===== src/rtl/sram_port_arbiter_if.sv =====
// rtl/sram_port_arbiter_if.sv - requester and SRAM signal bundle for sram_port_arbiter
//
// Purpose: groups the two requester ports, the shared read-data return and the
// SRAM-side access bus into one interface.
// Ports (modport slave = arbiter view, master = requester/SRAM environment view):
//   req0/req1, we0/we1, addr0/addr1, wdata0/wdata1  requester commands
//   gnt0/gnt1, rvalid0/rvalid1, rdata, owner         arbiter responses
//   mem_en, mem_we, mem_addr, mem_wdata              SRAM access strobe and command
//   mem_rdata                                        SRAM read data (one cycle after a read)
interface sram_port_arbiter_if #(
  parameter int WORD_SIZE = 8,
  parameter int ADDR_SIZE = 8
);
  logic                 req0, req1;
  logic                 we0, we1;
  logic [ADDR_SIZE-1:0] addr0, addr1;
  logic [WORD_SIZE-1:0] wdata0, wdata1;
  logic                 gnt0, gnt1;
  logic                 rvalid0, rvalid1;
  logic [WORD_SIZE-1:0] rdata;
  logic                 owner;
  logic                 mem_en, mem_we;
  logic [ADDR_SIZE-1:0] mem_addr;
  logic [WORD_SIZE-1:0] mem_wdata;
  logic [WORD_SIZE-1:0] mem_rdata;

  modport slave (
    input  req0, req1, we0, we1, addr0, addr1, wdata0, wdata1, mem_rdata,
    output gnt0, gnt1, rvalid0, rvalid1, rdata, owner,
           mem_en, mem_we, mem_addr, mem_wdata
  );

  modport master (
    output req0, req1, we0, we1, addr0, addr1, wdata0, wdata1, mem_rdata,
    input  gnt0, gnt1, rvalid0, rvalid1, rdata, owner,
           mem_en, mem_we, mem_addr, mem_wdata
  );
endinterface


===== src/rtl/sram_port_arbiter.sv =====
// rtl/sram_port_arbiter.sv - two-port round-robin arbiter with burst cap for a single-port SRAM
//
// Purpose: shares one single-port SRAM between the CPU (port 0) and the
// loader/debug master (port 1). One access per clock, round-robin with a cap of
// MAX_BURST consecutive grants while the other port waits, read data routed back
// to the port that issued the read.
// Ports:
//   clk   system clock, all state changes on posedge
//   rst   synchronous active-low reset
//   bus   sram_port_arbiter_if.slave: requester commands in, gnt/rvalid/rdata/owner
//         out, SRAM access bus out, mem_rdata in
module sram_port_arbiter #(
  parameter int WORD_SIZE = 8,
  parameter int ADDR_SIZE = 8,
  parameter int MAX_BURST = 4,
  parameter int CNT_W     = 3
) (
  input  logic              clk,
  input  logic              rst,
  sram_port_arbiter_if.slave bus
);
  localparam logic [CNT_W-1:0] CAP = CNT_W'(MAX_BURST);

  typedef enum logic {ST_IDLE, ST_BUSY} state_t;

  state_t           state;
  logic             owner_q;
  logic [CNT_W-1:0] burst_cnt;
  logic             rvalid0_q, rvalid1_q;
  logic             gnt0, gnt1, any_gnt;

  // Grant decision. Under contention the owner keeps the bus only while it held
  // it last cycle and has not used up its burst; otherwise the other port wins,
  // which also covers the owner dropping its request (no idle bubble).
  always_comb begin
    gnt0 = 1'b0;
    gnt1 = 1'b0;
    if (rst) begin
      if (bus.req0 && bus.req1) begin
        if (state == ST_BUSY && burst_cnt < CAP) begin
          gnt0 = ~owner_q;
          gnt1 = owner_q;
        end else begin
          gnt0 = owner_q;
          gnt1 = ~owner_q;
        end
      end else begin
        gnt0 = bus.req0;
        gnt1 = bus.req1;
      end
    end
  end

  assign any_gnt = gnt0 | gnt1;

  always_ff @(posedge clk) begin
    if (!rst) begin
      state     <= ST_IDLE;
      owner_q   <= 1'b1;
      burst_cnt <= '0;
      rvalid0_q <= 1'b0;
      rvalid1_q <= 1'b0;
    end else begin
      rvalid0_q <= gnt0 & ~bus.we0;
      rvalid1_q <= gnt1 & ~bus.we1;
      if (!any_gnt) begin
        state     <= ST_IDLE;
        burst_cnt <= '0;
      end else begin
        state   <= ST_BUSY;
        owner_q <= gnt1;
        if (state == ST_BUSY && gnt1 == owner_q) begin
          if (burst_cnt != CAP) burst_cnt <= burst_cnt + 1'b1;
        end else begin
          burst_cnt <= CNT_W'(1);
        end
      end
    end
  end

  // rvalid is masked while reset is held so a read granted just before reset
  // never reports data to its requester.
  assign bus.rvalid0 = rvalid0_q & rst;
  assign bus.rvalid1 = rvalid1_q & rst;
  assign bus.rdata   = bus.mem_rdata;
  assign bus.owner   = owner_q;
  assign bus.gnt0    = gnt0;
  assign bus.gnt1    = gnt1;

  assign bus.mem_en    = any_gnt;
  assign bus.mem_we    = (gnt0 & bus.we0) | (gnt1 & bus.we1);
  assign bus.mem_addr  = gnt0 ? bus.addr0 : gnt1 ? bus.addr1 : {ADDR_SIZE{1'b0}};
  assign bus.mem_wdata = gnt0 ? bus.wdata0 : gnt1 ? bus.wdata1 : {WORD_SIZE{1'b0}};
endmodule


===== src/flat_wrapper.sv =====
// flat-port wrapper written by rule: the top's interface ports become plain ports
module sram_port_arbiter_flat 
#(
  parameter int WORD_SIZE = 8,
  parameter int ADDR_SIZE = 8,
  parameter int MAX_BURST = 4,
  parameter int CNT_W     = 3
)
  (clk, rst, bus_req0, bus_req1, bus_we0, bus_we1, bus_addr0, bus_addr1, bus_wdata0, bus_wdata1, bus_mem_rdata, bus_gnt0, bus_gnt1, bus_rvalid0, bus_rvalid1, bus_rdata, bus_owner, bus_mem_en, bus_mem_we, bus_mem_addr, bus_mem_wdata);
  sram_port_arbiter_if #(.WORD_SIZE(WORD_SIZE), .ADDR_SIZE(ADDR_SIZE)) bus_i ();
  input  logic clk;
  input  logic rst;
  input wire logic [$bits(bus_i.req0)-1:0] bus_req0;
  input wire logic [$bits(bus_i.req1)-1:0] bus_req1;
  input wire logic [$bits(bus_i.we0)-1:0] bus_we0;
  input wire logic [$bits(bus_i.we1)-1:0] bus_we1;
  input wire logic [$bits(bus_i.addr0)-1:0] bus_addr0;
  input wire logic [$bits(bus_i.addr1)-1:0] bus_addr1;
  input wire logic [$bits(bus_i.wdata0)-1:0] bus_wdata0;
  input wire logic [$bits(bus_i.wdata1)-1:0] bus_wdata1;
  input wire logic [$bits(bus_i.mem_rdata)-1:0] bus_mem_rdata;
  output wire logic [$bits(bus_i.gnt0)-1:0] bus_gnt0;
  output wire logic [$bits(bus_i.gnt1)-1:0] bus_gnt1;
  output wire logic [$bits(bus_i.rvalid0)-1:0] bus_rvalid0;
  output wire logic [$bits(bus_i.rvalid1)-1:0] bus_rvalid1;
  output wire logic [$bits(bus_i.rdata)-1:0] bus_rdata;
  output wire logic [$bits(bus_i.owner)-1:0] bus_owner;
  output wire logic [$bits(bus_i.mem_en)-1:0] bus_mem_en;
  output wire logic [$bits(bus_i.mem_we)-1:0] bus_mem_we;
  output wire logic [$bits(bus_i.mem_addr)-1:0] bus_mem_addr;
  output wire logic [$bits(bus_i.mem_wdata)-1:0] bus_mem_wdata;
  assign bus_i.req0 = bus_req0;
  assign bus_i.req1 = bus_req1;
  assign bus_i.we0 = bus_we0;
  assign bus_i.we1 = bus_we1;
  assign bus_i.addr0 = bus_addr0;
  assign bus_i.addr1 = bus_addr1;
  assign bus_i.wdata0 = bus_wdata0;
  assign bus_i.wdata1 = bus_wdata1;
  assign bus_i.mem_rdata = bus_mem_rdata;
  assign bus_gnt0 = bus_i.gnt0;
  assign bus_gnt1 = bus_i.gnt1;
  assign bus_rvalid0 = bus_i.rvalid0;
  assign bus_rvalid1 = bus_i.rvalid1;
  assign bus_rdata = bus_i.rdata;
  assign bus_owner = bus_i.owner;
  assign bus_mem_en = bus_i.mem_en;
  assign bus_mem_we = bus_i.mem_we;
  assign bus_mem_addr = bus_i.mem_addr;
  assign bus_mem_wdata = bus_i.mem_wdata;
  sram_port_arbiter #(.WORD_SIZE(WORD_SIZE), .ADDR_SIZE(ADDR_SIZE), .MAX_BURST(MAX_BURST), .CNT_W(CNT_W)) u_core (.clk(clk), .rst(rst), .bus(bus_i));
endmodule

===== config.mk =====
export PLATFORM = asap7
export DESIGN_NAME = sram_port_arbiter_flat
export DESIGN_NICKNAME = d
export VERILOG_FILES = /design/src/rtl/sram_port_arbiter_if.sv /design/src/rtl/sram_port_arbiter.sv /design/src/flat_wrapper.sv
export SDC_FILE = /design/constraint.sdc
export NUM_CORES = 1
export LEC_CHECK = 0
export BUFFER_PORTS_ARGS = -buffer_cell BUFx4_ASAP7_75t_R
export CORE_ASPECT_RATIO = 0.8
export CORE_MARGIN = 1
export CORE_UTILIZATION = 35
export CORNER = TC
export DETAILED_ROUTE_END_ITERATION = 10
export PLACE_DENSITY = 0.79
export SYNTH_ARGS = -nofsm -noshare
export SYNTH_HDL_FRONTEND = slang
export SYNTH_SLANG_ARGS = --single-unit

===== constraint.sdc =====
# times in ps, capacitances in fF
create_clock -name clk -period 360 [get_ports clk]
set_clock_uncertainty 15 [all_clocks]
set_input_delay 72 -clock clk [delete_from_list [all_inputs] [get_ports clk]]
set_output_delay 72 -clock clk [all_outputs]
set_load 0.5 [all_outputs]

==> summary.txt, run 1 <==
Status
  – Status: completed

Drt
  – DRC: 0
  – Final WL: 311 um
  – DR iter-0 viols: 25
  – Detail Route Antenna Nets: 0
  – Vias: 1039
  – Routed len/inst: 1.84 um
  – DR WL M3: 126 um
  – DRT M2 WL: 103 um
  – M4 WL: 55 um
  – Average vias per placed instance: 6.15
  – Drt first pass iters: 2

Clock tree
  – CTS Hold Bufs: 0
  – Clock Root Buffer: BUFx2
  – Insertion delay to the later sink of the worst-skew pair: 38 ps
  – Clock sinks: 7
  – H-tree depth: 1
  – TritonCTS clock tree: done
  – CTS Buf Count: 3
  – CTS max path bufs: 2
  – Clk slew on worst S/H paths: 17 ps

Final layout
  – Final Cell Area: 16.2 sq um
  – Share of cells above drive strength 1: 70.8%
  – Area growth, synth to finish: 83.1%
  – Most common cell after layout, fill and taps aside: BUFx4
  – Fin nets: 184
  – Fillers: 132
  – Ant. Diodes: 0
  – Most frequent cells in the layout: 56 x BUFx4, 10 x AO32x1, 8 x AO32x2, 7 x DFFHQNx1, 6 x BUFx3

Synth
  – #FFs+latches synth: 7
  – Post-synthesis sequential area ratio: 23.1%
  – Syn Inst Count: 75
  – Syn_area_per_cell: 0.118 sq um
  – Yosys warns: 1
  – Dominant cells by area after synthesis: DFFHQNx1 23%, AO32x1 13%, AO32x2 12%
  – Distinct cells, synth: 23
  – Post-synth top area share: 23.1%
  – Post-synth top area cell: DFFHQNx1
  – Mapped Area: 8.82 sq um
  – Syn_nets: 121

Timing
  – Unrepaired setup endpoints after global routing: yes
  – Actual slew at the worst max-slew pin: 55.7 ps
  – Max_slew headroom: 82.6%
  – Setup TNS: 0 ps
  – Fin crit share: 98.7%
  – Hold Vio Cnt, Final: 0
  – Worst Hold Slack: 44.8 ps
  – Final max-slew violation count: 0
  – Final setup vio count: 0
  – Max Fclk: 2810 MHz
  – Post-route minimum period: 355 ps

Critical path
  – Critical Path Fanout Max: 9
  – Crit path cell chain: BUFx3 > OR3x1 > AO21x2 > AO32x1 > BUFx4
  – Max stage delay on crit path: 64 ps
  – CP startpoint kind: flop
  – Critical path's slowest cell: DFFHQNx1
  – Worst Path Arrival: 268 ps
  – Required time worst endpoint: 273 ps
  – Setup crit end kind: output port
  – Critical path class: flop to output port

Placement
  – Detail Placement HPWL: 235 um
  – DP Area: 14.8 sq um
  – Gp weighted congestion: 0.541
  – I/O Buffers: 60

Global route
  – First-pass GRT wire length: 461 um
  – GR Overflow Total: 0
  – Vias in the first global route: 1070
  – Largest net degree at the start of global routing: 20
  – Total track usage: 7.36%

Power and ir drop
  – Power Dens Cells: 5870 nW/um^2
  – Total power: 94.8 uW
  – Pleak: 16.4 nW
  – Peak VDD IR: 3.23 mV

Flow run
  – Max-cap viol count: 0

Floorplan
  – Die H: 6.49 um
  – Die area: 49.4 sq um
  – Die X: 7.61 um
  – Core ar.: 24.0 sq um
  – Initial Util: 36.7%
  – Core Rows: 16
  – IO Count: 77

Hold path
  – Min-delay worst type: input pin to flop
[sequential cells by signal, indices dropped and copies added, names as in the netlist]
| signal | cells |
|---|---|
| u_core.burst_cnt | 3 |
| u_core.bus.owner | 1 |
| u_core.rvalid0_q | 1 |
| u_core.rvalid1_q | 1 |
| u_core.state | 1 |
[power breakdown]
| group | switching, mW | total [mW] | internal [mW] |
|---|---|---|---|
| registers | 0.00160 | 0.0261 | 0.0245 |
| logic | 0.0124 | 0.0391 | 0.0267 |
| clock network | 0.00947 | 0.0295 | 0.0201 |
[worst max-delay path, delay by kind of cell, from the launching register on]
family	cells	cell delay, ps
AOI/OAI and AO/OA	2	73
DFF	1	64
buffers and inverters	2	56
and+or+nand+nor	1	36
[cells by family (layout without fill, tap and decap cells)]
family / count (synthesis) / in the layout / share of synthesized area [%]
buffers and inverters: 19 / 78 / 16.7
and+or+nand+nor: 19 / 20 / 19.3
AOI/OAI and AO/OA: 29 / 31 / 39.0
xor gates and xnor gates: 1 / 1 / 1.82
DFF: 7 / 7 / 23.1
[routing by layer]
metal / up-vias / global-route usage, % / part of all wire [%]
M6: 0 / 0.260 / 0
M7: - / 0 / 0
M1: 413 / - / -
M3: 86 / 13.1 / 41
M5: 2 / 3.63 / 7.7
M2: 494 / 12.9 / 33
M4: 44 / 6.99 / 18
[timing repair]
item	CTS	global route
gates resized for setup	1	7
setup buffers	2	4
pin swaps	3	5
setup endpoints to repair	17	17
gates cloned	2	1
[layout make-up]
type	instances	area (sq um)	area share (%)
tap	32	0.933	5.78
sequential	7	2.04	12.6
clock buffer	4	0.423	2.62
inverter	8	0.423	2.62
multi-input combinational	52	5.63	34.8
timing repair buffer	66	6.71	41.5
[synth_stat cells]
master	count
OAI21x1	1
INVx2	4
XNOR2x2	1
AOI21x1	1
NAND2x1	2
AND2x2	4
OA21x2	3
AO32x1	10
INVx1	4
BUFx6f	1
AO211x2	1
AO21x2	1
AO21x1	4
OR3x1	4
BUFx12f	1
OR4x1	1
BUFx2	9
AO32x2	8
AND4x2	1
AND3x1	3
NOR2x1	3
OR2x2	1
DFFHQNx1	7
[path summary, 6_finish.rpt]
check	slack (ps)	startpoint	to	depth (start not counted)
setup / recovery	5	u_core.bus.owner$_SDFFE_PN1P_	bus_mem_wdata[0]	5
hold reg to reg	60	u_core.burst_cnt[0]$_SDFFE_PN0P_	u_core.burst_cnt[2]$_SDFFE_PN0N_	2
setup reg to reg	126	u_core.bus.owner$_SDFFE_PN1P_	u_core.rvalid0_q$_SDFF_PN0_	6
hold / removal	45	bus_we0	u_core.rvalid0_q$_SDFF_PN0_	3
[per-stage QoR]
stage / util [%] / instances / setup WS (ps)
global route: 67.2 / 169 / -4.11
global placement: 61.7 / 156 / 10.4
detailed placement: 61.7 / 156 / 6.92
CTS: 65.0 / 164 / 0.0584
floorplan: - / 75 / 59.8
finish: 67.2 / 169 / 4.54
No activity file was read; power rests on OpenSTA's default activity.
==> run 2, diff against run 1 <==
Settings changed: SETUP_SLACK_MARGIN set to 15.0.
==> run 2 against run 1 <==
Effect of this change:
- combinational power increased by 7.7%
- via count increased by 3.2%
- largest power group unchanged
- utilization increased by 2.2 points
- power increased by 3.1%
- setup slack improved by 7.1 ps
- clock power about the same
- critical endpoint is now bus_mem_wdata[4]
==> summary.txt, run 2 (same netlist as run 1, synthesis figures left out) <==
Critical path
  – Critical Path Fanout Max: 5 (was 9)
  – Critical path class: flop to output port (unchanged)
  – Required time worst endpoint: 273 ps (about the same)
  – Setup crit end kind: output port (unchanged)
  – CP startpoint kind: flop (unchanged)
  – Worst Path Arrival: 261 ps (was 268 ps)

Final layout
  – Most common cell after layout, fill and taps aside: BUFx4 (unchanged)
  – Area growth, synth to finish: 89.3% (was 83.1%)
  – Most frequent cells in the layout: 43 x BUFx4, 10 x AO32x1, 9 x BUFx4f, 8 x AO32x2, 8 x BUFx6f (was 56 x BUFx4, 10 x AO32x1, 8 x AO32x2, 7 x DFFHQNx1, 6 x BUFx3)
  – Area of the multi-input gates: 5.74 sq um (was 5.63 sq um)
  – Fillers: 124 (was 132)
  – Most flops, register: u_core.burst_cnt (unchanged)
  – Ant. Diodes: 0 (unchanged)
  – Share of cells above drive strength 1: 71.7% (was 70.8%)
  – Final Core Density: 69.5% (was 67.2%)
  – FF+latch area: 2.04 sq um (unchanged)
  – Fin nets: 185 (was 184)
  – Max FFs per register: 3 (unchanged)
  – Non-filler cells, final: 170 (was 169)
  – Final Cell Area: 16.7 sq um (was 16.2 sq um)

Drt
  – Routed len/inst: 1.88 um (was 1.84 um)
  – Average vias per placed instance: 6.31 (was 6.15)
  – Vias: 1072 (was 1039)
  – Final WL: 319 um (was 311 um)
  – DRC: 0 (unchanged)
  – Detail Route Antenna Nets: 0 (unchanged)
  – DR iter-0 viols: 24 (was 25)
  – Drt first pass iters: 3 (was 2)

Placement
  – DP Area: 14.8 sq um (unchanged)
  – I/O Buffers: 60 (unchanged)
  – Gp weighted congestion: 0.541 (unchanged)
  – Placed cells: 156 (unchanged)
  – Post-place setup slack: 6.92 ps (unchanged)
  – Detail Placement HPWL: 235 um (unchanged)

Timing
  – Unrepaired setup endpoints after global routing: yes (unchanged)
  – Max_slew headroom: 82.8% (was 82.6%)
  – Final setup vio count: 0 (unchanged)
  – Hold Vio Cnt, Final: 0 (unchanged)
  – Actual slew at the worst max-slew pin: 55.0 ps (was 55.7 ps)
  – Final WS setup: 11.6 ps (was 4.54 ps)
  – Setup TNS: 0 ps (unchanged)
  – Fin crit share: 96.8% (was 98.7%)
  – Max Fclk: 2870 MHz (was 2810 MHz)
  – Post-route minimum period: 348 ps (was 355 ps)
  – Final max-slew violation count: 0 (unchanged)

Floorplan
  – Die area: 49.4 sq um (unchanged)
  – Core ar.: 24.0 sq um (unchanged)
  – Core Rows: 16 (unchanged)
  – IO Count: 77 (unchanged)
  – Initial Util: 36.7% (unchanged)
  – Die H: 6.49 um (unchanged)
  – Die X: 7.61 um (unchanged)

Power and ir drop
  – Pleak: 17.5 nW (was 16.4 nW)
  – Peak VDD IR: 3.24 mV (was 3.23 mV)
  – Power Dens Cells: 5860 nW/um^2 (was 5870 nW/um^2)

Hold path
  – Min-delay worst type: input pin to flop (unchanged)

Clock tree
  – CTS max path bufs: 2 (unchanged)
  – TritonCTS clock tree: done (unchanged)
  – Clk slew on worst S/H paths: 17 ps (about the same)
  – Insertion delay to the later sink of the worst-skew pair: 38 ps (about the same)
  – H-tree depth: 1 (unchanged)
  – Clock sinks: 7 (unchanged)
  – CTS Buf Count: 3 (unchanged)
  – Clock Root Buffer: BUFx2 (unchanged)

Global route
  – GR Overflow Total: 0 (unchanged)
  – First-pass GRT wire length: 498 um (was 461 um)
  – Total track usage: 7.97% (was 7.36%)
  – Vias in the first global route: 1118 (was 1070)
  – Largest net degree at the start of global routing: 20 (unchanged)

Flow run
  – Max-cap viol count: 0 (unchanged)

Status
  – Status: completed (unchanged)
## run 2: cell count changes in the layout (fill, tap and decap cells not counted), sizes merged
| cell | delta |
|---|---|
| AO21 | +1 |
## run 2: final cells by class
type | count | area share (%)
clock buffers | 4 | 2.53
repair buffers | 66 | 42.7
inverters | 8 | 2.53
multi-input cells | 53 | 34.4
flip-flops and latches | 7 | 12.2
well taps | 32 | 5.59
## run 2: worst paths after layout
path	slack, ps	cells past startpoint	from	end
max	12	5	u_core.bus.owner$_SDFFE_PN1P_	bus_mem_wdata[4]
min	45	3	bus_we0	u_core.rvalid0_q$_SDFF_PN0_
max reg2reg	130	5	u_core.state$_SDFF_PN0_	u_core.rvalid1_q$_SDFF_PN0_
min reg2reg	62	2	u_core.burst_cnt[0]$_SDFFE_PN0P_	u_core.burst_cnt[2]$_SDFFE_PN0N_
## run 2: repair_timing
action | CTS | global route
resized for setup | 30 | 1
pin swaps | 21 | 5
hold buffers | 0 | 0
cloned | 4 | 0
setup buffers | 5 | 1
setup endpoints to repair | 18 | 18
## run 2: stage by stage
step	total power, mW	hold WS [ps]
floorplan	0.0439	57.6
global placement	0.0623	59.9
detailed placement	0.0626	62.5
finish	0.0978	44.8
global route	0.101	42.7
CTS	0.0977	44.0
## run 2: power by group
part | switching [mW] | internal [mW] | total (mW)
Sequential | 0.00157 | 0.0245 | 0.0261
Clock | 0.00943 | 0.0201 | 0.0295
Combinational | 0.0135 | 0.0287 | 0.0421
Total | 0.0245 | 0.0733 | 0.0978
## run 2: worst max-delay path, cell delays in order, from the launching register on
cell and delay (ps):
DFFHQNx1 65, BUFx3 30, OR3x1 37, AO21x2 35, AO32x2 38, BUFx6f 18
## run 2: per-layer routing
layer	vias to the layer above	share of wire (%)	wire length (um)	global-route usage, %
M1	417	-	-	-
M2	515	32	102	14.2
M3	93	41	130	14.5
M4	45	19	61	7.40
M5	2	7.2	23	3.46
M6	0	0	0	0.260
M7	-	0	0	0
==> run 3, diff against run 2 <==
Settings changed: CAP_MARGIN set to 20, PLACE_DENSITY 0.79 to 0.87, SLEW_MARGIN set to 10.
==> run 3 against run 2 <==
Effect of this change:
- setup slack lost 1.0 ps
- die area unchanged
- first-iteration DRC count down 54%
- worst hold slack better by 1.6 ps
- utilization decreased by 2.5 points
- register-to-register slack lost 12 ps
- maximum frequency is 0.29% lower
==> summary.txt, run 3 (same netlist as run 1, synthesis figures left out) <==
Final layout
  – Non-filler cells, final: 167 (was 170)
  – Most frequent cells in the layout: 43 x BUFx4, 16 x BUFx4f, 10 x AO32x1, 8 x AO32x2, 6 x DFFHQNx1 (was 43 x BUFx4, 10 x AO32x1, 9 x BUFx4f, 8 x AO32x2, 8 x BUFx6f)
  – FF+latch area: 2.06 sq um (was 2.04 sq um)
  – Max FFs per register: 3 (unchanged)
  – Fillers: 127 (was 124)
  – Ant. Diodes: 0 (unchanged)
  – Area growth, synth to finish: 82.3% (was 89.3%)
  – Most flops, register: u_core.burst_cnt (unchanged)
  – Share of cells above drive strength 1: 71.1% (was 71.7%)
  – Fin nets: 182 (was 185)
  – Area of the multi-input gates: 5.64 sq um (was 5.74 sq um)
  – Most common cell after layout, fill and taps aside: BUFx4 (unchanged)

Floorplan
  – Die X: 7.61 um (unchanged)
  – IO Count: 77 (unchanged)
  – Die H: 6.49 um (unchanged)
  – Initial Util: 36.7% (unchanged)
  – Die area: 49.4 sq um (unchanged)
  – Core Rows: 16 (unchanged)
  – Core ar.: 24.0 sq um (unchanged)

Power and ir drop
  – Peak VDD IR: 1.79 mV (was 3.24 mV)
  – Pleak: 16.3 nW (was 17.5 nW)
  – Power Dens Cells: 5320 nW/um^2 (was 5860 nW/um^2)
  – Total power: 85.5 uW (was 97.8 uW)

Timing
  – Fin crit share: 97.1% (was 96.8%)
  – Max Fclk: 2860 MHz (was 2870 MHz)
  – Hold Vio Cnt, Final: 0 (unchanged)
  – Final setup vio count: 0 (unchanged)
  – Actual slew at the worst max-slew pin: 55.2 ps (was 55.0 ps)
  – Max_slew headroom: 82.8% (about the same)
  – Setup TNS: 0 ps (unchanged)
  – Unrepaired setup endpoints after global routing: yes (unchanged)
  – Post-route minimum period: 349 ps (was 348 ps)
  – Final max-slew violation count: 0 (unchanged)
  – Final WS setup: 10.6 ps (was 11.6 ps)

Clock tree
  – Clock Root Buffer: BUFx2 (unchanged)
  – TritonCTS clock tree: done (unchanged)
  – Clock sinks: 7 (unchanged)
  – CTS max path bufs: 2 (unchanged)
  – Clk slew on worst S/H paths: 15 ps (was 17 ps)
  – Insertion delay to the later sink of the worst-skew pair: 37 ps (was 38 ps)
  – CTS Buf Count: 3 (unchanged)
  – H-tree depth: 1 (unchanged)
  – CTS Hold Bufs: 0 (unchanged)

Drt
  – Final WL: 322 um (was 319 um)
  – DR iter-0 viols: 11 (was 24)
  – DRC: 0 (unchanged)
  – Drt first pass iters: 2 (was 3)
  – Vias: 1095 (was 1072)
  – Average vias per placed instance: 6.56 (was 6.31)
  – Detail Route Antenna Nets: 0 (unchanged)
  – Routed len/inst: 1.93 um (was 1.88 um)

Critical path
  – Critical path's slowest cell: DFFHQNx2 (was DFFHQNx1)
  – Max stage delay on crit path: 73 ps (was 65 ps)
  – Required time worst endpoint: 273 ps (about the same)
  – Buf+Inv Stages, Crit Path: 1 (was 2)
  – Critical Path Fanout Max: 8 (was 5)
  – Setup crit end kind: output port (unchanged)
  – Worst path top cell family by delay: simple AND/OR/NAND/NOR gates (was compound AO/OA/AOI/OAI gates)
  – Worst Path Arrival: 262 ps (was 261 ps)
  – Critical path class: flop to output port (unchanged)
  – CP startpoint kind: flop (unchanged)
  – Crit path cell chain: NAND2x1 > OR3x1 > AND4x2 > AO32x1 > BUFx4f (was BUFx3 > OR3x1 > AO21x2 > AO32x2 > BUFx6f)

Global route
  – Total track usage: 8.04% (was 7.97%)
  – Largest net degree at the start of global routing: 20 (unchanged)
  – Vias in the first global route: 1144 (was 1118)
  – GR Overflow Total: 0 (unchanged)
  – First-pass GRT wire length: 503 um (was 498 um)

Flow run
  – Max-cap viol count: 0 (unchanged)

Status
  – Status: completed (unchanged)

Placement
  – Placed cells: 156 (unchanged)
  – I/O Buffers: 60 (unchanged)
  – Detail Placement HPWL: 242 um (was 235 um)
  – Post-place setup slack: 8.27 ps (was 6.92 ps)
  – Gp weighted congestion: 0.548 (was 0.541)

Hold path
  – Min-delay worst type: input pin to flop (unchanged)
==> run 3: changes by cell type in the layout (fill, tap and decap cells not counted), sizes merged <==
cell and change:
BUF -2, AND4 +1, AO21 -2
==> run 3: layout make-up <==
| cell class | instances | area share (%) |
|---|---|---|
| tap | 32 | 5.80 |
| multi-input combinational | 52 | 35.1 |
| inverter | 8 | 2.54 |
| clock buffer | 4 | 1.81 |
| timing repair buffer | 64 | 42.0 |
| sequential | 7 | 12.8 |
==> run 3: worst register-to-register path: stages (launching register included) <==
cell,delay [ps]
DFFHQNx2,73
NAND2x1,22
OR3x1,30
AND4x2,49
BUFx3,24
AND2x2,20
==> run 3: metrics by stage <==
stage	util, %	area [sq um]	hold slack (ps)
4_1_cts	66.3	15.9	46.3
5_1_grt	66.9	16.1	46.2
2_1_floorplan	-	8.82	57.6
6_report	66.9	16.1	46.3
3_5_place_dp	61.7	14.8	60.8
3_3_place_gp	61.7	14.8	59.9
==> run 3: worst paths after layout <==
kind              slack, ps                          endpoint  cells past startpoint                        startpoint
setup / recovery         11                   bus_mem_addr[4]                      5     u_core.bus.owner$_SDFFE_PN1P_
hold / removal           46       u_core.rvalid0_q$_SDFF_PN0_                      3                           bus_we0
setup reg to reg        118       u_core.rvalid1_q$_SDFF_PN0_                      5     u_core.bus.owner$_SDFFE_PN1P_
hold reg to reg          59  u_core.burst_cnt[2]$_SDFFE_PN0N_                      2  u_core.burst_cnt[1]$_SDFFE_PN0N_
==> run 3: power breakdown <==
part,internal [mW],total [mW],switching [mW]
registers,0.0247,0.0265,0.00179
logic,0.0267,0.0396,0.0129
clock network,0.0112,0.0194,0.00821
total,0.0626,0.0855,0.0229
==> run 3: what timing repair did <==
item                       in CTS  in global routing
pin swaps                      23                  3
cloned                          3                  0
setup buffers                   3                  1
setup endpoints to repair      18                 18
resized for setup              19                  3
==> run 3: per-layer routing <==
| metal | wire length [um] | GRT usage, % |
|---|---|---|
| M2 | 92 | 13.8 |
| M3 | 129 | 14.7 |
| M4 | 59 | 5.41 |
| M5 | 40 | 6.06 |
| M6 | 1 | 0.260 |
| M7 | 0 | 0 |
